File: src/rtl/seq_pkg.sv
// Shared types and defaults for the frame-level sequencer controller.
package seq_pkg;
  typedef enum logic [1:0] {
    IDLE  = 2'd0,
    START = 2'd1,
    RUN   = 2'd2,
    STOP  = 2'd3
  } state_t;

  localparam int STOP_CYCLES_DEF = 2;
  localparam int TIMEOUT_DEF     = 255;
endpackage

File: src/rtl/coef_write_port.sv
// Coefficient-RAM write port: host handshake register and one-cycle write pulse,
// admitted only while the sequencer is parked.
module coef_write_port
  import seq_pkg::*;
#(
  parameter int CODE_W = 8
) (
  input  logic              ck,
  input  logic              rst,
  input  logic              i_admit,
  input  logic              i_host_we,
  input  logic [CODE_W-1:0] i_host_addr,
  input  logic [31:0]       i_host_data,
  output logic              o_host_ready,
  output logic              o_coef_we,
  output logic [CODE_W-1:0] o_coef_waddr,
  output logic [31:0]       o_coef_wdata
);
  logic w_accept;

  assign w_accept = i_host_we & o_host_ready;

  always_ff @(posedge ck) begin
    if (!rst) begin
      o_host_ready <= 1'b0;
      o_coef_we    <= 1'b0;
      o_coef_waddr <= '0;
      o_coef_wdata <= '0;
    end else begin
      // Ready follows the state the FSM is about to enter, so it is 1 in every IDLE cycle.
      o_host_ready <= i_admit;
      o_coef_we    <= w_accept;
      if (w_accept) begin
        o_coef_waddr <= i_host_addr;
        o_coef_wdata <= i_host_data;
      end
    end
  end
endmodule

File: src/rtl/seq_scheduler.sv
// Frame-level controller: releases the DSP sequencer once per frame strobe, times the run,
// parks it in reset again and exports sticky status plus the last run length.
module seq_scheduler
  import seq_pkg::*;
#(
  parameter int FRAME_W     = 4,
  parameter int CODE_W      = 8,
  parameter int CNT_W       = 9,
  parameter int TIMEOUT     = TIMEOUT_DEF,
  parameter int STOP_CYCLES = STOP_CYCLES_DEF
) (
  input  logic               ck,
  input  logic               rst,
  input  logic               frame_strobe,
  input  logic               seq_done,
  input  logic               seq_error,
  output logic               seq_rst,
  output logic [FRAME_W-1:0] frame,
  input  logic               host_we,
  input  logic [CODE_W-1:0]  host_addr,
  input  logic [31:0]        host_data,
  output logic               host_ready,
  output logic               coef_we,
  output logic [CODE_W-1:0]  coef_waddr,
  output logic [31:0]        coef_wdata,
  output logic               busy,
  output logic               overrun,
  output logic               err_sticky,
  input  logic               clr_status,
  output logic [CNT_W-1:0]   last_cycles
);
  state_t           r_state;
  state_t           w_next;
  logic [CNT_W-1:0] r_cnt;
  logic             w_run_end;
  logic             w_timeout;
  logic             w_err_set;
  logic             w_ovr_set;

  assign w_run_end = (r_state == RUN) && (seq_done || seq_error);
  assign w_timeout = (r_state == RUN) && (r_cnt == CNT_W'(TIMEOUT));
  // A done arriving on the timeout cycle wins, so the timeout alone does not flag an error.
  assign w_err_set = (r_state == RUN) && (seq_error || (w_timeout && !seq_done));
  assign w_ovr_set = frame_strobe && (r_state != IDLE);
  assign busy      = (r_state != IDLE);

  always_ff @(posedge ck) begin
    if (!rst) r_state <= IDLE;
    else      r_state <= w_next;
  end

  always_comb begin
    w_next = r_state;
    case (r_state)
      IDLE:    if (frame_strobe) w_next = START;
      START:   w_next = RUN;
      RUN:     if (w_run_end || w_timeout) w_next = STOP;
      STOP:    if (r_cnt == CNT_W'(STOP_CYCLES - 1)) w_next = IDLE;
      default: w_next = IDLE;
    endcase
  end

  always_ff @(posedge ck) begin
    if (!rst) begin
      seq_rst     <= 1'b0;
      frame       <= '0;
      r_cnt       <= '0;
      last_cycles <= '0;
      overrun     <= 1'b0;
      err_sticky  <= 1'b0;
    end else begin
      seq_rst <= (w_next == RUN);
      if ((r_state == IDLE) && frame_strobe) frame <= frame + 1'b1;
      // One counter serves both the RUN length and the STOP hold time.
      case (r_state)
        RUN:     r_cnt <= (w_next == STOP) ? '0 : r_cnt + 1'b1;
        STOP:    r_cnt <= r_cnt + 1'b1;
        default: r_cnt <= '0;
      endcase
      if (w_run_end)      last_cycles <= r_cnt;
      else if (w_timeout) last_cycles <= CNT_W'(TIMEOUT);
      overrun    <= w_ovr_set | (overrun & ~clr_status);
      err_sticky <= w_err_set | (err_sticky & ~clr_status);
    end
  end

  coef_write_port #(
    .CODE_W(CODE_W)
  ) u_coef_write_port (
    .ck           (ck),
    .rst          (rst),
    .i_admit      (w_next == IDLE),
    .i_host_we    (host_we),
    .i_host_addr  (host_addr),
    .i_host_data  (host_data),
    .o_host_ready (host_ready),
    .o_coef_we    (coef_we),
    .o_coef_waddr (coef_waddr),
    .o_coef_wdata (coef_wdata)
  );
endmodule
File: config.mk
export PLATFORM = ihp-sg13g2
export DESIGN_NAME = seq_scheduler
export DESIGN_NICKNAME = d
export VERILOG_FILES = /design/src/rtl/seq_pkg.sv /design/src/rtl/coef_write_port.sv /design/src/rtl/seq_scheduler.sv
export SDC_FILE = /design/constraint.sdc
export NUM_CORES = 1
export LEC_CHECK = 0
export BUFFER_PORTS_ARGS = -buffer_cell sg13g2_buf_2
export CORE_MARGIN = 24
export CORE_UTILIZATION = 40
export DETAILED_ROUTE_END_ITERATION = 10
export PLACE_DENSITY = 0.66
export SLEW_MARGIN = 20
export SYNTH_ARGS = -nofsm -noshare
export SYNTH_HDL_FRONTEND = slang
export SYNTH_SLANG_ARGS = --single-unit
File: constraint.sdc
create_clock -name ck -period 1.2 [get_ports ck]
set_input_delay 0.24 -clock ck [delete_from_list [all_inputs] [get_ports ck]]
set_output_delay 0.24 -clock ck [all_outputs]
set_load 0.01 [all_outputs]
==> metrics, run 1 <==
outcome=finished, violations left; failing checks=fanout limit; worst-margin pin slew=0.210 ns; Tapcells=0; share of cells above drive strength 1=24.7%; R2R Path Start=r_cnt[3]$_SDFF_PN0_; clock sinks=69; Max Clock Skew=0.00525 ns; die area=27,300 sq um; first-pass GRT wire length=18.8 mm; Ant. Diodes=0; antenna violations before repair=0; Cell Rows=30; fill cell count=765; Die Y=165 microns; Crit. Startpoint=r_cnt[3]$_SDFF_PN0_; worst vdd ir=0.00805 V; Vias=2,742; violation count after the first detailed-routing iteration=101; Top FF cell, synth=dfrbpq_1; core box area=13,300 sq um; post-DP HPWL=10.0 mm; critical path's largest stage delay=0.25 ns; most frequent cells in the layout=109 x buf_2, 69 x tiehi, 67 x dfrbpq_1; port buffer count=105; die width=165 microns; crit path max fanout=7; leak pwr=387 nW; root buffer cell=buf_4; Power per Cell Area=704 nW/um^2; vias in the first global route=2,865; WP data required=1.41 ns; vias per std cell=5.10; Setup crit end kind=flip-flop; flops & latches, synth=69; H-tree Lvls=4; TritonCTS clock tree=done; gpl congestion=0.554; most common cell after layout, fill and taps aside=buf_2; relative slew slack=91.6%; average cell area after synthesis=17.4 sq um; Crit path arrival time=1.32 ns; sequential-to-total area share from yosys stat=61.3%; FMAX=902 MHz; cell area after synthesis=5510 sq um; slowest cell on the critical path=or4_1; Max clock buf depth=2; Slew Limit Fails=0; Worst setup SP type=flip-flop; Metal4 routed WL=59 microns; max_cap viols=0; DRC=0; crit-path leading delay family=simple AND/OR/NAND/NOR gates; max-fanout violation count=1; total iterations of the first detailed-routing run=4; CP cell instances=nand4_1 -> or4_1 -> and2_1 -> buf_4 -> a21oi_1; Crit Path Category=reg -> reg; io pins=106; total CTS buffers=17; Synth Instances=316; Hold Violations, Final=0; Clk Latency, worst-skew pair=0.34 ns; post-layout min period=1.11 ns; synthesis-to-finish area growth=37.8%; DR WL Metal3=5.78 mm; nets@finish=576; final period utilization=92.4%; pre-CTS setup slack=0.0572 ns; Initial Utilization=41.5%; final core occ=57.2%; Routed WL=12.5 mm; Synthesis Warnings=1; hold buffer count at cts=0; grt ovf=0; Worst Slack Setup Final=0.0913 ns; Hold Path Class=in -> reg; Hold Path Origin=host_addr[6]; largest net degree at the start of global routing=17; Final setup viols=0; all-layer global routing usage=6.33%; Detail Route Antenna Nets=0; clk slew on worst S/H paths=0.03 ns; Distinct cells, synth=23; worst path bufs/invs=1; Routed WL per cell=23.2 microns; Metal2 wire length=6.63 mm
-- cell families after synthesis --
logic type | share of synthesized area [%]
xor gates and xnor gates | 2.90
DFF | 61.3
AOI/OAI and AO/OA | 10.8
buffers and inverters | 4.68
and+or+nand+nor | 19.9
other | 0.132
muxes | 0.329
-- per-stage QoR --
step	cell area (sq um)	setup TNS, ns	hold WS (ns)	power, mW	std cells
2_1_floorplan	6000	0	0.291	3.49	384
3_3_place_gp	7110	0	0.278	3.68	507
3_5_place_dp	7110	0	0.280	3.69	507
4_1_cts	7560	0	0.0676	5.38	535
5_1_grt	7600	-0.000864	0.0491	5.54	538
6_report	7600	0	0.0764	5.35	538
-- worst reg2reg max path, stage by stage (launching register included) --
cell and delay [ns]:
dfrbpq_1 0.21, nand4_1 0.19, or4_1 0.25, and2_1 0.13
buf_4 0.11, a21oi_1 0.09
-- cells in the mapped netlist, drive strengths merged, types with 2 or more instances --
master | number | area share [%]
dfrbpq | 69 | 61
a21oi | 52 | 8.6
nand2 | 46 | 6.1
nand3 | 43 | 7.1
buf | 23 | 3.2
nor2 | 19 | 2.5
inv | 15 | 1.5
o21ai | 11 | 1.8
xnor2 | 8 | 2.1
nand4 | 7 | 1.4
and2 | 5 | 0.82
nand2b | 3 | 0.49
nor3 | 3 | 0.49
xor2 | 3 | 0.79
a22oi | 2 | 0.39
nor2b | 2 | 0.33
-- per-layer routing --
metal	part of all wire [%]	vias to the layer above	GRT usage (%)
Metal3	46	14	10.3
Metal4	0.47	0	0
Metal2	53	1236	15.6
Metal5	0	-	0
Metal1	-	1492	-
-- final cells by class --
cell class                 instances  area, sq um  share of cell area (%)
sequential                        69         3380                    44.6
multi-input combinational        208         1870                    24.6
timing repair buffer             149         1310                    17.2
tie                               69          501                    6.59
clock buffer                      17          392                    5.16
inverter                          15         81.6                    1.08
clock inverter                    11         59.9                   0.788
-- timing repair --
| action | CTS | global route |
|---|---|---|
| resized for setup | 0 | 4 |
| setup endpoints to repair | 0 | 12 |
| setup buffers | 0 | 3 |
-- report_power, final --
group	switching, mW	internal, mW
sequential	0.0386	3.24
clock	0.657	1.03
combinational	0.220	0.163
-- flip-flops by register name (all words and copies together), names as in the netlist, 2 cells and up --
signal and count:
r_state 2, u_coef_write_port.o_coef_waddr 8, u_coef_write_port.o_coef_wdata 32, last_cycles 9
frame 4, r_cnt 9
-- path summary, 6_finish.rpt --
path,end,slack (ns),depth (start not counted)
worst max register to register,last_cycles[3]$_SDFFE_PN0P_,0.09,5
worst max-delay path,last_cycles[3]$_SDFFE_PN0P_,0.09,5
worst min-delay path,u_coef_write_port.o_coef_waddr[6]$_SDFFE_PN0P_,0.08,3
worst min register to register,last_cycles[2]$_SDFFE_PN0P_,0.29,2
(Power assumes the default switching activity.)
==> inputs of run 2 (changes only) <==
--- a/config.mk
+++ b/config.mk
@@ -5,7 +5,9 @@
 export SDC_FILE = /design/constraint.sdc
 export NUM_CORES = 1
 export LEC_CHECK = 0
+export ABC_AREA = 1
 export BUFFER_PORTS_ARGS = -buffer_cell sg13g2_buf_2
+export CAP_MARGIN = 20
 export CORE_MARGIN = 24
 export CORE_UTILIZATION = 40
 export DETAILED_ROUTE_END_ITERATION = 10
==> metrics, run 2 <==
Comb pwr share=8.8% (+1.6 points); post-DP HPWL=9.27 mm (-7.6%); antenna violations before repair=0 (unchanged); Die Y=165 microns (about the same); Max Clock Skew=0.00414 ns (-0.00111 ns); Fin Hold WS=0.110 ns (+0.0331 ns); Routed WL=11.4 mm (-8.3%); Post-synth top cells=69 x dfrbpq_1, 64 x inv_1, 50 x o21ai_1, 43 x a21oi_1, 17 x nor2_1; CP endpoint=u_coef_write_port.o_host_ready$_SDFF_PN0_; switching share of power=17.7% (+0.54 points); core box area=13,300 sq um (unchanged); Psw=0.977 mW (+6.7%); grt ovf=0 (unchanged); final period utilization=93.0% (+0.64 points); pre-CTS setup slack=0.0510 ns (-0.00619 ns); R2R cell count=10 (+5); largest net degree at the start of global routing=17 (unchanged); relative slew slack=91.2% (-0.43 points); r2r setup slk=0.08 ns (about the same); share of cells above drive strength 1=27.7% (+2.9 points); clk slew on worst S/H paths=0.03 ns (about the same); total CTS buffers=17 (unchanged); Cell Rows=30 (unchanged); FF-to-FF End=u_coef_write_port.o_host_ready$_SDFF_PN0_; most area-hungry cell type in the Yosys netlist=dfrbpq_1; port buffer count=105 (unchanged); DRC=0 (unchanged); crit path max fanout=6 (-1); total power=5.53 mW (+3.5%); die width=165 microns (about the same); Final setup viols=0 (unchanged); Finished Cell Area=7560 sq um (-0.45%); Initial Utilization=41.5% (about the same); max-fanout violation count=1 (unchanged); R2R Path Start=r_cnt[3]$_SDFF_PN0_; max reg flops=32 (unchanged); Metal4 routed WL=35 microns (-41%); Yosys top cell area share=61.4% (about the same); all-layer global routing usage=5.79% (-0.54 points); most frequent cell after synthesis=dfrbpq_1; vias in the first global route=2,635 (-8.0%); most common cell after layout, fill and taps aside=buf_2; TritonCTS clock tree=done; post-layout min period=1.12 ns (+0.00774 ns); first-pass GRT wire length=17.2 mm (-8.1%); sequential power share=60.8% (-0.5 points); Crit Path Category=reg -> reg; Top FF cell, synth=dfrbpq_1; Tapcells=0 (unchanged); total iterations of the first detailed-routing run=4 (unchanged); Synth Instances=324 (+2.5%); WP data required=1.42 ns (about the same); Metal2 wire length=6.24 mm (-5.8%); Worst Slack Setup Final=0.0836 ns (-0.00774 ns); Crit. Startpoint=r_cnt[3]$_SDFF_PN0_; violation count after the first detailed-routing iteration=114 (+13%); Post-DP Area=7060 sq um (-0.61%); sequential-to-total area share from yosys stat=61.4% (about the same); failing checks=fanout limit; flops & latches, synth=69 (unchanged); die area=27,300 sq um (about the same); setup_tns=0 ns (unchanged); Max clock buf depth=2 (unchanged); Vias=2,561 (-6.6%); average cell area after synthesis=17.0 sq um (-2.5%); nets@finish=584 (+1.4%); Top Metal Used=Metal4; Detail Route Antenna Nets=0 (unchanged); Power per Cell Area=732 nW/um^2 (+3.9%); Distinct cells, synth=25 (+8.7%); cell area after synthesis=5510 sq um (about the same); Worst setup SP type=flip-flop; max_cap viols=0 (unchanged); io pins=106 (unchanged); leak pwr=391 nW (+1.1%); Ant. Diodes=0 (unchanged); root buffer cell=buf_4; Synthesis Warnings=1 (unchanged); DR WL Metal3=5.15 mm (-11%); worst vdd ir=0.00661 V (-18%); Hold Violations, Final=0 (unchanged); outcome=finished, violations left; clock sinks=69 (unchanged); Regs by FF count=u_coef_write_port.o_coef_wdata (32), last_cycles (9), r_cnt (9); Clk Latency, worst-skew pair=0.33 ns (about the same); register name with the most flops=u_coef_write_port.o_coef_wdata; most frequent cells in the layout=110 x buf_2, 75 x inv_1, 69 x tiehi; worst-margin pin slew=0.221 ns (+0.0108 ns); Setup crit end kind=flip-flop; Routed WL per cell=20.9 microns (-9.7%); vias per std cell=4.69 (-8.0%); fill cell count=769 (+0.52%); synthesis-to-finish area growth=37.3%; Clock power frac=30.4% (-1.2 points); Slew Limit Fails=0 (unchanged); FMAX=896 MHz (-0.69%); gpl congestion=0.555 (+0.27%); Crit path arrival time=1.33 ns (about the same); Hold Path Class=in -> reg; H-tree Lvls=4 (unchanged); top post-synthesis cells by area=dfrbpq_1 61%, o21ai_1 8.2%, a21oi_1 7.1%; P_int=4.55 mW (+2.8%)
-- run 2: cell types whose count changed in the layout (fill, tap and decap cells not counted), moves of 9 or more --
cell / before / now
a21oi_1: 52 / 43
nor3_1: 3 / 13
nand3_1: 43 / 4
nand2_1: 46 / 11
inv_1: 26 / 75
o21ai_1: 11 / 50
a21oi_2: 0 / 9
-- run 2: how the worst min path moves through the flow --
stage                                                       to                                             from  cells past startpoint
2_1_floorplan  u_coef_write_port.o_coef_wdata[24]$_SDFFE_PN0P_  u_coef_write_port.o_coef_wdata[24]$_SDFFE_PN0P_                      2
3_3_place_gp   u_coef_write_port.o_coef_wdata[20]$_SDFFE_PN0P_  u_coef_write_port.o_coef_wdata[20]$_SDFFE_PN0P_                      2
3_5_place_dp   u_coef_write_port.o_coef_wdata[29]$_SDFFE_PN0P_  u_coef_write_port.o_coef_wdata[29]$_SDFFE_PN0P_                      2
4_1_cts         u_coef_write_port.o_coef_waddr[5]$_SDFFE_PN0P_                                     host_addr[5]                      3
5_1_grt        u_coef_write_port.o_coef_wdata[14]$_SDFFE_PN0P_                                    host_data[14]                      3
6_report        u_coef_write_port.o_coef_waddr[4]$_SDFFE_PN0P_                                     host_addr[4]                      3
-- run 2: cells by family (layout without fill, tap and decap cells) --
family                 after synthesis  in the layout  share of synthesized area (%)
other                                1             69                          0.132
AO/OA/AOI/OAI                      104            104                           18.1
AND/OR/NAND/NOR                     64             64                           10.0
XOR/XNOR                             2              2                          0.527
buffers and inverters               84            238                           9.88
flip-flops                          69             69                           61.4
-- run 2: critical path, cell delays in order (launching register included) --
cell and delay, ns:
dfrbpq_2 0.20, inv_1 0.05, nor3_2 0.10, nand3_1 0.12
nor3_2 0.10, nand3_1 0.14, inv_2 0.06, nor2_2 0.07
buf_2 0.10, nand2_2 0.04, nor2_1 0.03
-- run 2: layer usage --
| layer | vias to the layer above | track usage, % |
|---|---|---|
| Metal4 | 0 | 0 |
| Metal3 | 12 | 9.08 |
| Metal2 | 1083 | 14.7 |
| Metal1 | 1466 | - |
| Metal5 | - | 0 |
-- run 2: power groups by stage --
stage	clock network (mW)	logic, mW	registers [mW]
global route	1.82	0.551	3.38
finish	1.68	0.486	3.36
detailed placement	0	0.488	3.40
floorplan	0	0.221	3.42
CTS	1.73	0.491	3.36
global placement	0	0.482	3.39
-- run 2: through the flow --
stage / util [%] / cells
after global routing: 56.9 / 546
after floorplan: - / 392
after global placement: 53.2 / 514
after detailed placement: 53.2 / 514
after CTS: 56.6 / 542
final: 56.9 / 546
-- run 2: repair_timing --
action                     4_1_cts  5_1_grt
setup endpoints to repair        0       19
hold buffers                     0        0
resized for setup                0        7
setup buffers                    0        4
-- run 2: final cells by class --
type	count	area, sq um	area share, %
sequential	69	3390	44.8
multi-input combinational	170	1590	21.0
timing repair buffer	143	1250	16.6
tie	69	501	6.62
clock buffer	17	392	5.18
inverter	67	381	5.04
clock inverter	11	59.9	0.792
==> inputs of run 3 (changes only) <==
--- a/config.mk
+++ b/config.mk
@@ -6,12 +6,11 @@
 export NUM_CORES = 1
 export LEC_CHECK = 0
 export ABC_AREA = 1
-export BUFFER_PORTS_ARGS = -buffer_cell sg13g2_buf_2
 export CAP_MARGIN = 20
 export CORE_MARGIN = 24
 export CORE_UTILIZATION = 40
 export DETAILED_ROUTE_END_ITERATION = 10
-export PLACE_DENSITY = 0.66
+export DONT_BUFFER_PORTS = 1
 export SLEW_MARGIN = 20
 export SYNTH_ARGS = -nofsm -noshare
 export SYNTH_HDL_FRONTEND = slang
==> constraint.sdc (replaced) <==
create_clock -name ck -period 1.2 [get_ports ck]
set_input_delay 0.06 -clock ck [delete_from_list [all_inputs] [get_ports ck]]
set_output_delay 0.06 -clock ck [all_outputs]
set_load 0.01 [all_outputs]
==> metrics, run 3 (synthesis gave the netlist of run 2 again) <==
outcome=finished, violations left; failing checks=fanout limit; core box area=13,300 sq um (unchanged); share of cells above drive strength 1=8.92% (-19 points); Final setup viols=0 (unchanged); root buffer cell=buf_4; final period utilization=93.9% (+0.85 points); max-fanout violation count=1 (unchanged); Routed WL=12.7 mm (+11%); post-DP HPWL=8.67 mm (-6.4%); Clk Latency, worst-skew pair=0.33 ns (about the same); FMAX=888 MHz (-0.90%); io pins=106 (unchanged); RSZ-0062 raised after global routing=true; Fin Hold WS=0.178 ns (+0.0681 ns); Crit Path Category=reg -> reg; largest net degree at the start of global routing=45 (+28); Finished Cell Area=7460 sq um (-1.4%); leak pwr=405 nW (+3.6%); Non-Filler Instances=493 (-9.7%); total iterations of the first detailed-routing run=4 (unchanged); most frequent cells in the layout=75 x inv_1, 69 x tiehi, 66 x dfrbpq_1; nets@finish=531 (-9.1%); worst vdd ir=0.00644 V (-2.5%); vias in the first global route=2,584 (-1.9%); CP cell instances=nand2_2 -> nor3_2 -> nand3_1 -> nor3_2 -> nand3_1 -> inv_2 -> nor2_2 -> buf_2 -> nand2_2 -> nor2_1; Max clock buf depth=2 (unchanged); sequential power share=62.0% (+1.2 points); pre-CTS setup slack=0.0648 ns (+0.0139 ns); clock sinks=69 (unchanged); Regs by FF count=u_coef_write_port.o_coef_wdata (32), last_cycles (9), r_cnt (9); Max Clock Skew=0.00516 ns (+0.00101 ns); post-layout min period=1.13 ns (+0.0102 ns); Die Y=165 microns (unchanged); die width=165 microns (unchanged); Crit path arrival time=1.34 ns (about the same); Cell Rows=30 (unchanged); P_int=4.54 mW (-0.25%); Comb pwr share=7.5% (-1.3 points); vias per std cell=5.17 (+10%); total power=5.53 mW (about the same); slowest cell on the critical path=dfrbpq_1; Psw=0.984 mW (+0.75%); Ant. Diodes=0 (unchanged); Post-DP Area=6070 sq um (-14%); Initial Utilization=41.5% (unchanged); switching share of power=17.8% (+0.15 points); Tapcells=0 (unchanged); synthesis-to-finish area growth=35.3%; Worst Slack Setup Final=0.0734 ns (-0.0102 ns); setup_tns=0 ns (unchanged); final core occ=56.1% (-0.79 points); fill cell count=740 (-3.8%); clk slew on worst S/H paths=0.03 ns (about the same); Hold Path Class=in -> reg; total CTS buffers=17 (unchanged); gpl congestion=0.541 (-2.5%); Setup crit end kind=flip-flop; worst path bufs/invs=2 (-1); H-tree Lvls=4 (unchanged); max_cap viols=0 (unchanged); DRC=0 (unchanged); Clock power frac=30.5% (about the same); TritonCTS clock tree=done; all-layer global routing usage=6.25% (+0.45 points); Vias=2,549 (-0.47%); Slew Limit Fails=0 (unchanged); violation count after the first detailed-routing iteration=117 (+2.6%); Routed WL per cell=25.8 microns (+23%); Power per Cell Area=742 nW/um^2 (+1.3%); relative slew slack=92.5% (+1.3 points); grt ovf=0 (unchanged); Hold Violations, Final=0 (unchanged); most common cell after layout, fill and taps aside=inv_1; crit path max fanout=4 (-2); critical path's largest stage delay=0.20 ns (about the same); port buffer count=0 (-100%); max reg flops=32 (unchanged); die area=27,300 sq um (unchanged); crit-path leading delay family=simple AND/OR/NAND/NOR gates; first-pass GRT wire length=18.5 mm (+7.1%); worst-margin pin slew=0.189 ns (-0.0326 ns); WP data required=1.41 ns (about the same); placed cell count=404 (-21%); Detail Route Antenna Nets=0 (unchanged); register name with the most flops=u_coef_write_port.o_coef_wdata; antenna violations before repair=0 (unchanged); Worst setup SP type=flip-flop
[run 3: cell types whose count changed in the layout (fill, tap and decap cells not counted), sizes merged]
cell         change
dlygate4sd3     +52
buf            -105
[run 3: power groups by stage]
stage / Clock [mW] / Sequential [mW] / Combinational (mW)
6_report: 1.69 / 3.43 / 0.414
5_1_grt: 1.83 / 3.44 / 0.464
4_1_cts: 1.73 / 3.43 / 0.397
3_5_place_dp: 0 / 3.46 / 0.263
3_3_place_gp: 0 / 3.46 / 0.256
2_1_floorplan: 0 / 3.42 / 0.221
[run 3: cell type report]
type / count / area (sq um) / share of cell area, %
Clock buffer: 17 / 392 / 5.26
Clock inverter: 11 / 59.9 / 0.803
Inverter: 67 / 381 / 5.11
Multi-Input combinational cell: 170 / 1590 / 21.3
Sequential cell: 69 / 3390 / 45.4
Tie cell: 69 / 501 / 6.72
Timing Repair Buffer: 90 / 1150 / 15.4
[run 3: path summary, 6_finish.rpt]
kind | slack, ns | to | cells after the start | from
worst min-delay path | 0.18 | u_coef_write_port.o_coef_wdata[19]$_SDFFE_PN0P_ | 3 | rst
worst min register to register | 0.32 | u_coef_write_port.o_coef_wdata[16]$_SDFFE_PN0P_ | 2 | u_coef_write_port.o_coef_wdata[16]$_SDFFE_PN0P_
worst max register to register | 0.07 | u_coef_write_port.o_host_ready$_SDFF_PN0_ | 10 | r_cnt[1]$_SDFF_PN0_
worst max-delay path | 0.07 | u_coef_write_port.o_host_ready$_SDFF_PN0_ | 10 | r_cnt[1]$_SDFF_PN0_
[run 3: worst min-delay path: stages]
cell and delay (ns):
o21ai_1 0.02, dlygate4sd3_1 0.36, a21oi_1 0.04
[run 3: timing repair]
action / CTS / global route
endpoints found under the hold margin: 58 / 1
setup buffers: 0 / 1
gates resized for setup: 0 / 6
hold buffers: 51 / 1
setup endpoints to repair: 0 / 25
[run 3: layer usage]
layer / vias up / routed length [microns] / GRT usage (%)
Metal4: 0 / 178 / 0
Metal1: 1363 / - / -
Metal3: 33 / 5380 / 9.41
Metal2: 1153 / 7160 / 16.4
Metal5: - / 0 / 0
